===== src/rtl/spi_responder.sv =====
// 3-wire SPI target: oversamples sclk/csb/sdio, decodes R/W + address + data frames
// and turns them into register-bus write strobes or read requests with sdio read-back.
module spi_responder #(
    parameter int ADDR_BITS   = 7,
    parameter int DATA_BITS   = 8,
    parameter int SYNC_STAGES = 2
) (
    input  logic                 clk,
    input  logic                 reset,
    input  logic                 spi_sclk,
    input  logic                 spi_csb,
    input  logic                 spi_sdio_in,
    output logic                 spi_sdio_out,
    output logic                 spi_sdio_oe,
    output logic                 reg_wr_en,
    output logic [ADDR_BITS-1:0] reg_wr_addr,
    output logic [DATA_BITS-1:0] reg_wr_data,
    output logic                 reg_rd_en,
    output logic [ADDR_BITS-1:0] reg_rd_addr,
    input  logic [DATA_BITS-1:0] reg_rd_data,
    output logic                 frame_active,
    output logic                 frame_error
);
    localparam int MAX_BITS = (ADDR_BITS > DATA_BITS) ? ADDR_BITS : DATA_BITS;
    localparam int CNT_W    = $clog2(MAX_BITS + 1);
    localparam logic [CNT_W-1:0] ADDR_LAST = CNT_W'(ADDR_BITS - 1);
    localparam logic [CNT_W-1:0] DATA_LAST = CNT_W'(DATA_BITS - 1);
    localparam logic [CNT_W-1:0] CNT_ONE   = CNT_W'(1);

    typedef enum logic [2:0] {
        ST_IDLE   = 3'd0,
        ST_CMD    = 3'd1,
        ST_ADDR   = 3'd2,
        ST_RFETCH = 3'd3,
        ST_WDATA  = 3'd4,
        ST_RDATA  = 3'd5,
        ST_DONE   = 3'd6
    } state_t;

    logic [SYNC_STAGES-1:0] sclk_sync_r, csb_sync_r, sdio_sync_r;
    logic                   sclk_prev_r, csb_prev_r;
    logic                   sclk_s, csb_s, sdio_s;
    logic                   sclk_fall_s, csb_fall_s, csb_rise_s;
    state_t                 state_r;
    logic [CNT_W-1:0]       bit_cnt_r;
    logic                   is_read_r;
    logic [ADDR_BITS-1:0]   addr_sh_r, addr_next_s;
    logic [DATA_BITS-2:0]   data_sh_r;
    logic [DATA_BITS-1:0]   data_next_s;
    logic [DATA_BITS-1:0]   out_sh_r;

    assign sclk_s      = sclk_sync_r[SYNC_STAGES-1];
    assign csb_s       = csb_sync_r[SYNC_STAGES-1];
    assign sdio_s      = sdio_sync_r[SYNC_STAGES-1];
    assign sclk_fall_s = sclk_prev_r & ~sclk_s;
    assign csb_fall_s  = csb_prev_r & ~csb_s;
    assign csb_rise_s  = ~csb_prev_r & csb_s;
    // Both fields arrive LSB-first, so each new bit enters at the top and slides down.
    assign addr_next_s = {sdio_s, addr_sh_r[ADDR_BITS-1:1]};
    assign data_next_s = {sdio_s, data_sh_r};

    // Pad synchronizers and one-clk-delayed copies for edge detection.
    always_ff @(posedge clk or posedge reset) begin
        if (reset) begin
            sclk_sync_r <= {SYNC_STAGES{1'b0}};
            csb_sync_r  <= {SYNC_STAGES{1'b1}};
            sdio_sync_r <= {SYNC_STAGES{1'b0}};
            sclk_prev_r <= 1'b0;
            csb_prev_r  <= 1'b1;
        end else begin
            sclk_sync_r <= {sclk_sync_r[SYNC_STAGES-2:0], spi_sclk};
            csb_sync_r  <= {csb_sync_r[SYNC_STAGES-2:0], spi_csb};
            sdio_sync_r <= {sdio_sync_r[SYNC_STAGES-2:0], spi_sdio_in};
            sclk_prev_r <= sclk_s;
            csb_prev_r  <= csb_s;
        end
    end

    // Frame decoder FSM with all register-bus and sdio outputs registered.
    always_ff @(posedge clk or posedge reset) begin
        if (reset) begin
            state_r      <= ST_IDLE;
            bit_cnt_r    <= {CNT_W{1'b0}};
            is_read_r    <= 1'b0;
            addr_sh_r    <= {ADDR_BITS{1'b0}};
            data_sh_r    <= {(DATA_BITS-1){1'b0}};
            out_sh_r     <= {DATA_BITS{1'b0}};
            spi_sdio_out <= 1'b0;
            spi_sdio_oe  <= 1'b0;
            reg_wr_en    <= 1'b0;
            reg_wr_addr  <= {ADDR_BITS{1'b0}};
            reg_wr_data  <= {DATA_BITS{1'b0}};
            reg_rd_en    <= 1'b0;
            reg_rd_addr  <= {ADDR_BITS{1'b0}};
            frame_active <= 1'b0;
            frame_error  <= 1'b0;
        end else begin
            reg_wr_en    <= 1'b0;
            reg_rd_en    <= 1'b0;
            frame_error  <= 1'b0;
            frame_active <= ~csb_s;
            if (csb_rise_s) begin
                state_r      <= ST_IDLE;
                spi_sdio_oe  <= 1'b0;
                spi_sdio_out <= 1'b0;
                frame_error  <= (state_r != ST_IDLE) && (state_r != ST_DONE);
            end else begin
                case (state_r)
                    ST_IDLE: begin
                        if (csb_fall_s) begin
                            state_r   <= ST_CMD;
                            bit_cnt_r <= {CNT_W{1'b0}};
                        end
                    end
                    ST_CMD: begin
                        if (sclk_fall_s) begin
                            is_read_r <= sdio_s;
                            bit_cnt_r <= {CNT_W{1'b0}};
                            state_r   <= ST_ADDR;
                        end
                    end
                    ST_ADDR: begin
                        if (sclk_fall_s) begin
                            addr_sh_r <= addr_next_s;
                            if (bit_cnt_r == ADDR_LAST) begin
                                bit_cnt_r <= {CNT_W{1'b0}};
                                if (is_read_r) begin
                                    reg_rd_en   <= 1'b1;
                                    reg_rd_addr <= addr_next_s;
                                    state_r     <= ST_RFETCH;
                                end else begin
                                    state_r <= ST_WDATA;
                                end
                            end else begin
                                bit_cnt_r <= bit_cnt_r + CNT_ONE;
                            end
                        end
                    end
                    ST_RFETCH: begin
                        out_sh_r     <= reg_rd_data;
                        spi_sdio_out <= reg_rd_data[DATA_BITS-1];
                        spi_sdio_oe  <= 1'b1;
                        state_r      <= ST_RDATA;
                    end
                    ST_WDATA: begin
                        if (sclk_fall_s) begin
                            data_sh_r <= data_next_s[DATA_BITS-1:1];
                            if (bit_cnt_r == DATA_LAST) begin
                                reg_wr_en   <= 1'b1;
                                reg_wr_addr <= addr_sh_r;
                                reg_wr_data <= data_next_s;
                                state_r     <= ST_DONE;
                            end else begin
                                bit_cnt_r <= bit_cnt_r + CNT_ONE;
                            end
                        end
                    end
                    ST_RDATA: begin
                        // Rotating keeps every shifter bit live; bit N-2 is always the next to present.
                        if (sclk_fall_s) begin
                            if (bit_cnt_r == DATA_LAST) begin
                                spi_sdio_oe  <= 1'b0;
                                spi_sdio_out <= 1'b0;
                                state_r      <= ST_DONE;
                            end else begin
                                out_sh_r     <= {out_sh_r[DATA_BITS-2:0], out_sh_r[DATA_BITS-1]};
                                spi_sdio_out <= out_sh_r[DATA_BITS-2];
                                bit_cnt_r    <= bit_cnt_r + CNT_ONE;
                            end
                        end
                    end
                    ST_DONE: begin
                        state_r <= ST_DONE;
                    end
                    default: begin
                        state_r <= ST_IDLE;
                    end
                endcase
            end
        end
    end
endmodule


===== config.mk =====
export PLATFORM = ihp-sg13g2
export DESIGN_NAME = spi_responder
export DESIGN_NICKNAME = d
export VERILOG_FILES = /design/src/rtl/spi_responder.sv
export SDC_FILE = /design/constraint.sdc
export NUM_CORES = 1
export LEC_CHECK = 0
export BUFFER_PORTS_ARGS = -buffer_cell sg13g2_buf_4
export CORE_MARGIN = 18
export CORE_UTILIZATION = 58
export CTS_BUF_LIST = sg13g2_buf_4 sg13g2_buf_8
export DETAILED_ROUTE_END_ITERATION = 7
export GPL_ROUTABILITY_DRIVEN = 0
export GPL_TIMING_DRIVEN = 0
export PLACE_DENSITY = 0.83
export SYNTH_ARGS = -nofsm -noshare
export SYNTH_HDL_FRONTEND = slang
export SYNTH_SLANG_ARGS = --single-unit
export TNS_END_PERCENT = 50

===== constraint.sdc =====
create_clock -name clk -period 2.4 [get_ports clk]
set_input_delay 0.72 -clock clk [delete_from_list [all_inputs] [get_ports clk]]
set_output_delay 0.72 -clock clk [all_outputs]
set_load 0.01 [all_outputs]

==> results.json, run 1 <==
{
  "syn_nets": 247,
  "dr_wl_metal3_um": 3240,
  "post_cts_resized": 0,
  "viasPerCell": 5.98,
  "irDropWorstVdd_uv": 4440,
  "worstHoldPathType": "reg -> reg",
  "worstMarginPinSlew_ns": 0.414,
  "ctsHoldBuffers": 0,
  "routed_wl_um": 8080,
  "ys_seq_area_frac": 0.610,
  "drv_fanout": 1,
  "required_ns": 2.61,
  "fp-row-count": 25,
  "r2r_cells": 8,
  "ys_warn_count": 1,
  "first_iter_violations": 185,
  "grt_use_total": 0.0700,
  "cp_max_fo": 8,
  "port_buffers": 40,
  "outcome": "finished with violations",
  "worst_path_largest_cell_delay_ns": 0.31,
  "grt-ovfl-total": 0,
  "slew_headroom": 0.835,
  "antenna_left": 0,
  "drive_above_1_share": 0.219,
  "drcViolationCount": 0,
  "place_hpwl_um": 6040,
  "num_vias": 1913,
  "antenna_cells": 0,
  "ys.flop_type": "dfrbpq_1",
  "cts_buffers": 17,
  "finalWorstSetupSlack_ns": 0.825,
  "grt_pass1_vias": 2027,
  "min_period_ns": 1.57,
  "clock_latency_ns": 0.33,
  "synthTopCellsByCount": "dfrbpq_1, mux2_1, nand2_1",
  "syn-mean-instance-area_um2": 22.6,
  "fmax_mhz": 635,
  "clockBufferDepth": 2,
  "grt_max_degree": 17,
  "dr.pass1.iters": 5,
  "yosysUniqueCellTypes": 32,
  "grtUsagemetal3": 0.0982,
  "drv_cap": 0,
  "wl_metal2_um": 4690,
  "period_share": 0.656,
  "violations": "fanout limit",
  "cellPowerDensity_nw_per_um2": 488,
  "cpMaxStageDelayCell": "nor3_2",
  "cts_setup_buffers": 0,
  "ios": 41,
  "hold_viol_final": 0,
  "hold-path-cell-count": 0,
  "cts_root_buf": "buf_4",
  "skew_ns": 0.00658,
  "fp.coreArea_um2": 8980,
  "start_util": 0.590,
  "syn-cell-area_um2": 5300,
  "tap_cells": 0,
  "setup_viol": 0,
  "synth_area_leaders": "dfrbpq_1, mux2_1, nand2_1, o21ai_1, nor3_1",
  "placed_area_um2": 5990,
  "path_cells": "nand2b_2 -> nand2_2 -> nor3_2 -> nand2b_2 -> buf_4 -> buf_16 -> buf_1 -> mux2_1",
  "path_class": "reg -> reg",
  "clk_pin_slew_ns": 0.03,
  "cts_tree": "built",
  "top_usage_layer": "Metal2",
  "synth_top_area_frac": 0.610,
  "design_area_um2": 6460,
  "antenna_found_initial": 0,
  "wl_per_cell_um": 25.3,
  "metal2_usage": 0.195,
  "dieWidth_um": 132,
  "yosys.cell_count.top_type": "dfrbpq_1",
  "pre_cts_slack_ns": 0.822,
  "ys_ff_latch": 66,
  "report.final.slew_viol_count": 0,
  "multi_input_area_um2": 1860,
  "fp.dieH_um": 132,
  "numClockSinks": 66,
  "leakage_nw": 204,
  "final-seq-area_um2": 3230,
  "nets": 321,
  "grt_pass1_wl_um": 13300,
  "synth_top_area_cell": "dfrbpq_1",
  "crit_top_cell": "nand2b_2",
  "worst_setup_path_end_kind": "flop",
  "syn_to_final_growth_pct": 21.8,
  "cp-start-kind": "flop",
  "die-area_um2": 17300,
  "nFillCells": 401,
  "dr_wl_metal4_um": 154,
  "cp.arrival_ns": 1.78,
  "netlist_instances": 234,
  "rsz0062_at_grt": "no",
  "metal4_usage": 0,
  "htree_num_levels": 4
}
-- flip-flops by register name, summed over array words and instances (netlist names), 2 cells and up --
signal,flops
data_sh_r,7
state_r,3
csb_sync_r,2
reg_wr_data,8
out_sh_r,8
bit_cnt_r,4
sclk_sync_r,2
reg_rd_addr,7
sdio_sync_r,2
addr_sh_r,7
reg_wr_addr,7
-- kinds of logic (layout without fill, tap and decap cells) --
family | Yosys count | in the layout | share of synthesized area
AND/OR/NAND/NOR | 72 | 72 | 0.129
flip-flops | 66 | 66 | 0.610
multiplexers | 50 | 50 | 0.171
AO/OA/AOI/OAI | 26 | 26 | 0.0507
buffers and inverters | 20 | 106 | 0.0387
-- routing by layer --
layer   share of wire  vias up
Metal1              -     1036
Metal2           0.58      850
Metal3           0.40       27
Metal4          0.019        0
Metal5              0        -
-- per-stage QoR --
step                      setup TNS, ns  hold WS [ns]  std cells  power (mW)   util
after floorplan                       0         0.184        234        2.19      -
after global placement            -5.66         0.184        274        2.31  0.655
after detailed placement              0         0.187        289        2.34  0.667
after CTS                             0         0.196        320        3.17  0.719
after global routing                  0         0.200        320        3.29  0.719
final                                 0         0.195        320        3.15  0.719
-- area by class of cell --
type / instances / share of cell area
plain buffers: 9 / 0.0225
clock buffers: 17 / 0.0607
inverters: 11 / 0.00927
repair buffers: 55 / 0.107
flip-flops and latches: 66 / 0.501
clock inverters: 14 / 0.0118
multi-input cells: 148 / 0.288
-- cell usage in the layout, fill, tap and decap left out, types with 4 or more instances in the layout --
master    instances
buf_1            19
a21oi_1           6
o21ai_1          12
and2_1            4
inv_1            25
nor2_1            6
nand2b_1          7
mux2_1           50
nand3_1           6
nor3_1            8
nand2_1          17
dfrbpq_1         66
buf_4            42
buf_8            18
-- report_power, final --
group,total [mW],switching [mW],internal [mW]
combinational,0.506,0.259,0.248
sequential,1.82,0.0855,1.73
clock,0.825,0.306,0.519
-- worst max-delay path, delay by kind of cell, from the launching register on --
family                 cells  cell delay, ns
buffers and inverters      3            0.40
DFF                        1            0.22
muxes                      1            0.18
and+or+nand+nor            4            0.67
-- final timing paths --
path / start / to / slack, ns
worst max-delay path: csb_sync_r[1]$_DFF_PP1_ / reg_wr_addr[4]$_DFFE_PP0P_ / 0.83
worst min register to register: csb_sync_r[0]$_DFF_PP1_ / csb_sync_r[1]$_DFF_PP1_ / 0.19
min in group asynchronous: reset / bit_cnt_r[1]$_DFFE_PP0P_ / 0.81
worst min-delay path: csb_sync_r[0]$_DFF_PP1_ / csb_sync_r[1]$_DFF_PP1_ / 0.19
worst max register to register: csb_sync_r[1]$_DFF_PP1_ / reg_wr_addr[4]$_DFFE_PP0P_ / 0.83
max in group asynchronous: reset / reg_wr_data[1]$_DFFE_PP0P_ / 1.28
No activity file was read; power rests on OpenSTA's default activity.
==> run 2, diff against run 1 <==
==> constraint.sdc (replaced) <==
create_clock -name clk -period 1.6 [get_ports clk]
set_input_delay 0.48 -clock clk [delete_from_list [all_inputs] [get_ports clk]]
set_output_delay 0.48 -clock clk [all_outputs]
set_load 0.01 [all_outputs]
==> run 2 against run 1 <==
  * The run still ends with fanout limit unresolved
  * Largest cell class unchanged
  * Flip-flop and latch count is the same
  * Register-to-register slack worse by 0.67 ns
  * Combinational power is 50% higher
  * Routed wire length down 0.45%
  * Via count up 2.2%
  * First-iteration DRC count fell by 32%
  * Design area up 0.25%
  * Die area unchanged
  * Setup slack got worse by 0.67 ns
==> results.json, run 2 (same netlist as run 1, synthesis figures left out) <==
{
  "drv_fanout": 1,
  "metal2_usage": 0.181,
  "cellPowerDensity_nw_per_um2": 731,
  "viasPerCell": 6.07,
  "leakage_nw": 211,
  "drcViolationCount": 0,
  "final_common_cell": "dfrbpq_1",
  "worstHoldPathType": "reg -> reg",
  "metal4_usage": 0,
  "htree_num_levels": 4,
  "period_share": 0.904,
  "worst_setup_path_end_kind": "flop",
  "cp-start-kind": "flop",
  "syn_to_final_growth_pct": 22.1,
  "grtUsagemetal3": 0.103,
  "multi_input_area_um2": 1860,
  "place_hpwl_um": 5930,
  "top_usage_layer": "Metal2",
  "pre_cts_slack_ns": 0.0197,
  "grt-ovfl-total": 0,
  "fp.coreArea_um2": 8980,
  "min_period_ns": 1.45,
  "clockBufferDepth": 2,
  "wl_per_cell_um": 25.0,
  "cts_tree": "built",
  "antenna_cells": 0,
  "final-seq-area_um2": 3230,
  "grt_pass1_vias": 2066,
  "start_util": 0.590,
  "report.final.slew_viol_count": 0,
  "grt_pass1_wl_um": 13000,
  "clk_pin_slew_ns": 0.03,
  "skew_ns": 0.00329,
  "setup_viol": 0,
  "reg_top3": "out_sh_r: 8 flops, reg_wr_data: 8 flops",
  "path_class": "reg -> reg",
  "drv_cap": 0,
  "num_vias": 1956,
  "routed_wl_um": 8050,
  "nets": 323,
  "grt_max_degree": 17,
  "fmax_mhz": 691,
  "nFillCells": 373,
  "outcome": "finished with violations",
  "first_iter_violations": 125,
  "antenna_left": 0,
  "fp-row-count": 25,
  "fp.dieH_um": 132,
  "violations": "fanout limit",
  "antenna_found_initial": 0,
  "port_buffers": 40,
  "final.setup.tns_ns": 0,
  "numClockSinks": 66,
  "slew_headroom": 0.842,
  "tap_cells": 0,
  "layout_common_cells": "dfrbpq_1, mux2_1, buf_4",
  "cp.arrival_ns": 1.64,
  "clock_latency_ns": 0.33,
  "dr.pass1.iters": 4,
  "required_ns": 1.79,
  "cts_buffers": 17,
  "grt_use_total": 0.0685,
  "drive_above_1_share": 0.220,
  "rsz0062_at_grt": "no",
  "finalWorstSetupSlack_ns": 0.153,
  "cts_root_buf": "buf_4",
  "hold_viol_final": 0,
  "ios": 41,
  "cp_max_fo": 8,
  "worstMarginPinSlew_ns": 0.397,
  "dieWidth_um": 132,
  "irDropWorstVdd_uv": 6030,
  "die-area_um2": 17300
}
==> run 2: changes by cell type in the layout (fill, tap and decap cells not counted) <==
cell,previous run,this run
inv_2,0,1
inv_1,25,24
buf_1,19,21
==> run 2: layout make-up <==
cell class              instances  share of cell area
plain buffers                   9              0.0224
clock buffers                  17              0.0605
flip-flops and latches         66               0.499
repair buffers                 57               0.109
clock inverters                14              0.0118
inverters                      11             0.00953
multi-input cells             148               0.288
==> run 2: repair_timing <==
item                       CTS  global route
hold buffers                 0             0
resized for setup            0             0
setup buffers                0             2
setup endpoints to repair    0             7
==> run 2: power by group <==
part | switching [mW] | total [mW] | internal [mW]
sequential | 0.126 | 2.73 | 2.60
clock | 0.470 | 1.25 | 0.778
combinational | 0.387 | 0.759 | 0.372
total | 0.983 | 4.73 | 3.75
==> run 2: routing by layer <==
| layer | wire (µm) | vias to the layer above | share of wire |
|---|---|---|---|
| Metal5 | 0 | - | 0 |
| Metal4 | 124 | 0 | 0.015 |
| Metal3 | 3300 | 34 | 0.41 |
| Metal2 | 4630 | 875 | 0.57 |
| Metal1 | - | 1047 | - |
==> run 2: critical path: stages, from the launching register on <==
cell,delay (ns)
dfrbpq_1,0.24
buf_1,0.13
buf_1,0.17
nand3b_1,0.11
buf_1,0.11
buf_1,0.20
nand2_1,0.09
o21ai_1,0.06
nand4_1,0.15
o21ai_1,0.06
==> run 2: worst paths after layout <==
path | start | end | slack [ns] | cells after the start
max in group asynchronous | reset | reg_rd_addr[5]$_DFFE_PP0P_ | 0.74 | 4
setup / recovery | state_r[1]$_DFFE_PP0P_ | out_sh_r[7]$_DFFE_PP0P_ | 0.15 | 9
setup reg to reg | state_r[1]$_DFFE_PP0P_ | out_sh_r[7]$_DFFE_PP0P_ | 0.15 | 9
hold reg to reg | csb_sync_r[0]$_DFF_PP1_ | csb_sync_r[1]$_DFF_PP1_ | 0.19 | 0
hold / removal | csb_sync_r[0]$_DFF_PP1_ | csb_sync_r[1]$_DFF_PP1_ | 0.19 | 0
min in group asynchronous | reset | reg_wr_addr[2]$_DFFE_PP0P_ | 0.54 | 3
==> run 2: through the flow <==
| stage | total power [mW] | std cells | hold slack, ns | instance area, µm² | utilization |
|---|---|---|---|---|---|
| floorplan | 3.28 | 234 | 0.184 | 5300 | - |
| global placement | 3.45 | 274 | 0.184 | 5880 | 0.655 |
| detailed placement | 3.50 | 289 | 0.184 | 5990 | 0.667 |
| CTS | 4.76 | 320 | 0.193 | 6460 | 0.719 |
| global route | 4.94 | 322 | 0.195 | 6470 | 0.721 |
| finish | 4.73 | 322 | 0.193 | 6470 | 0.721 |
==> run 3, diff against run 2 <==
--- a/config.mk
+++ b/config.mk
@@ -6,6 +6,7 @@
 export NUM_CORES = 1
 export LEC_CHECK = 0
 export BUFFER_PORTS_ARGS = -buffer_cell sg13g2_buf_4
+export CORE_ASPECT_RATIO = 1.2
 export CORE_MARGIN = 18
 export CORE_UTILIZATION = 58
 export CTS_BUF_LIST = sg13g2_buf_4 sg13g2_buf_8
==> run 3 against run 2 <==
  * The run still ends with fanout limit unresolved
  * Combinational power rose by 1%
  * Count of clock-buffer cells in the layout did not move
  * Critical path type unchanged
  * Via count shrank 1.2%
  * Routed wire length grew 1.6%
  * Critical endpoint unchanged
==> results.json, run 3 (same netlist as run 1, synthesis figures left out) <==
{
  "outcome": "finished with violations",
  "violations": "fanout limit",
  "period_share": 0.923,
  "placed_area_um2": 6010,
  "grt_max_degree": 17,
  "crit_buf_inv": 4,
  "drv_cap": 0,
  "htree_num_levels": 4,
  "viasPerCell": 5.97,
  "dr_wl_metal4_um": 189,
  "rsz0062_at_grt": "no",
  "skew_ns": 0.00677,
  "grt_use_total": 0.0711,
  "path_cells": "buf_1 -> buf_1 -> nand3b_1 -> buf_1 -> buf_1 -> nand2_1 -> o21ai_1 -> nand4_1 -> o21ai_1",
  "design_area_um2": 6490,
  "place_inst": 292,
  "worstMarginPinSlew_ns": 0.425,
  "finalWorstSetupSlack_ns": 0.123,
  "cp_max_fo": 8,
  "irDropWorstVdd_uv": 6260,
  "wl_metal2_um": 4430,
  "start_util": 0.598,
  "grt_pass1_wl_um": 13500,
  "slew_headroom": 0.831,
  "cp.arrival_ns": 1.67,
  "worstHoldPathType": "reg -> reg",
  "numClockSinks": 66,
  "reg_top3": "out_sh_r: 8 flops, reg_wr_data: 8 flops",
  "die-area_um2": 17300,
  "fp-row-count": 27,
  "cp-start-kind": "flop",
  "worst_path_largest_cell_delay_ns": 0.23,
  "wl_per_cell_um": 25.2,
  "ios": 41,
  "crit_top_cell": "buf_1",
  "fp.coreArea_um2": 8870,
  "path_class": "reg -> reg",
  "nFillCells": 367,
  "dr_wl_metal3_um": 3560,
  "dieWidth_um": 123,
  "syn_to_final_growth_pct": 22.4,
  "final.setup.tns_ns": 0,
  "antenna_found_initial": 0,
  "report.final.slew_viol_count": 0,
  "required_ns": 1.79,
  "drv_fanout": 1,
  "post_cts_resized": 0,
  "drcViolationCount": 0,
  "ctsHoldBuffers": 0,
  "min_period_ns": 1.48,
  "critical-path-top-delay-family": "buffers and inverters",
  "cellPowerDensity_nw_per_um2": 730,
  "clockBufferDepth": 2,
  "layout_common_cells": "dfrbpq_1, mux2_1, buf_4",
  "fmax_mhz": 677,
  "first_iter_violations": 168,
  "pre_cts_slack_ns": 0.0202,
  "place_hpwl_um": 6170,
  "antenna_cells": 0,
  "routed_wl_um": 8170,
  "cts_root_buf": "buf_4",
  "cpMaxStageDelayCell": "dfrbpq_1",
  "holdWs_ns": 0.189,
  "final_cells": 324,
  "leakage_nw": 201,
  "dr.pass1.iters": 4,
  "fp.dieH_um": 141,
  "antenna_left": 0,
  "cts_tree": "built",
  "worst_setup_path_end_kind": "flop",
  "grt-ovfl-total": 0,
  "hold_viol_final": 0,
  "fin_util": 0.732,
  "clock_latency_ns": 0.33,
  "tap_cells": 0,
  "drive_above_1_share": 0.219,
  "cts_setup_buffers": 0,
  "port_buffers": 40,
  "num_vias": 1933,
  "power_mw": 4.73,
  "grt_pass1_vias": 2086,
  "cts_buffers": 17,
  "final_common_cell": "dfrbpq_1",
  "nets": 325,
  "clk_pin_slew_ns": 0.03,
  "setup_viol": 0
}
==> run 3: cell count changes in the layout (fill, tap and decap cells not counted) <==
cell,before,now
buf_1,21,23
==> run 3: final cells by class <==
type                    instances  area [µm²]  share of cell area
multi-input cells             148        1860               0.287
clock inverters                14        76.2              0.0117
inverters                      11        61.7             0.00951
repair buffers                 59         719               0.111
clock buffers                  17         392              0.0604
plain buffers                   9         145              0.0224
flip-flops and latches         66        3230               0.498
==> run 3: final timing paths <==
kind | from | endpoint | slack, ns | depth (start not counted)
setup / recovery | state_r[1]$_DFFE_PP0P_ | out_sh_r[7]$_DFFE_PP0P_ | 0.12 | 9
hold / removal | sclk_sync_r[0]$_DFF_PP0_ | sclk_sync_r[1]$_DFF_PP0_ | 0.19 | 0
setup reg to reg | state_r[1]$_DFFE_PP0P_ | out_sh_r[7]$_DFFE_PP0P_ | 0.12 | 9
hold reg to reg | sclk_sync_r[0]$_DFF_PP0_ | sclk_sync_r[1]$_DFF_PP0_ | 0.19 | 0
max in group asynchronous | reset | reg_rd_addr[2]$_DFFE_PP0P_ | 0.49 | 6
min in group asynchronous | reset | state_r[1]$_DFFE_PP0P_ | 0.62 | 4
==> run 3: where the power goes <==
part           internal (mW)  switching [mW]
sequential              2.60           0.125
combinational          0.373           0.395
clock                  0.778           0.462
total                   3.75           0.982
==> run 3: per-layer routing <==
metal,GRT usage,part of all wire,up-vias
Metal3,0.110,0.44,43
Metal1,-,-,1046
Metal2,0.185,0.54,842
Metal5,0,0.00012,-
Metal4,0,0.023,2
==> run 3: worst reg2reg max path, stage delays in order, from the launching register on <==
cell and delay, ns:
dfrbpq_1 0.23, buf_1 0.13, buf_1 0.17, nand3b_1 0.11, buf_1 0.11, buf_1 0.21
nand2_1 0.09, o21ai_1 0.07, nand4_1 0.15, o21ai_1 0.06
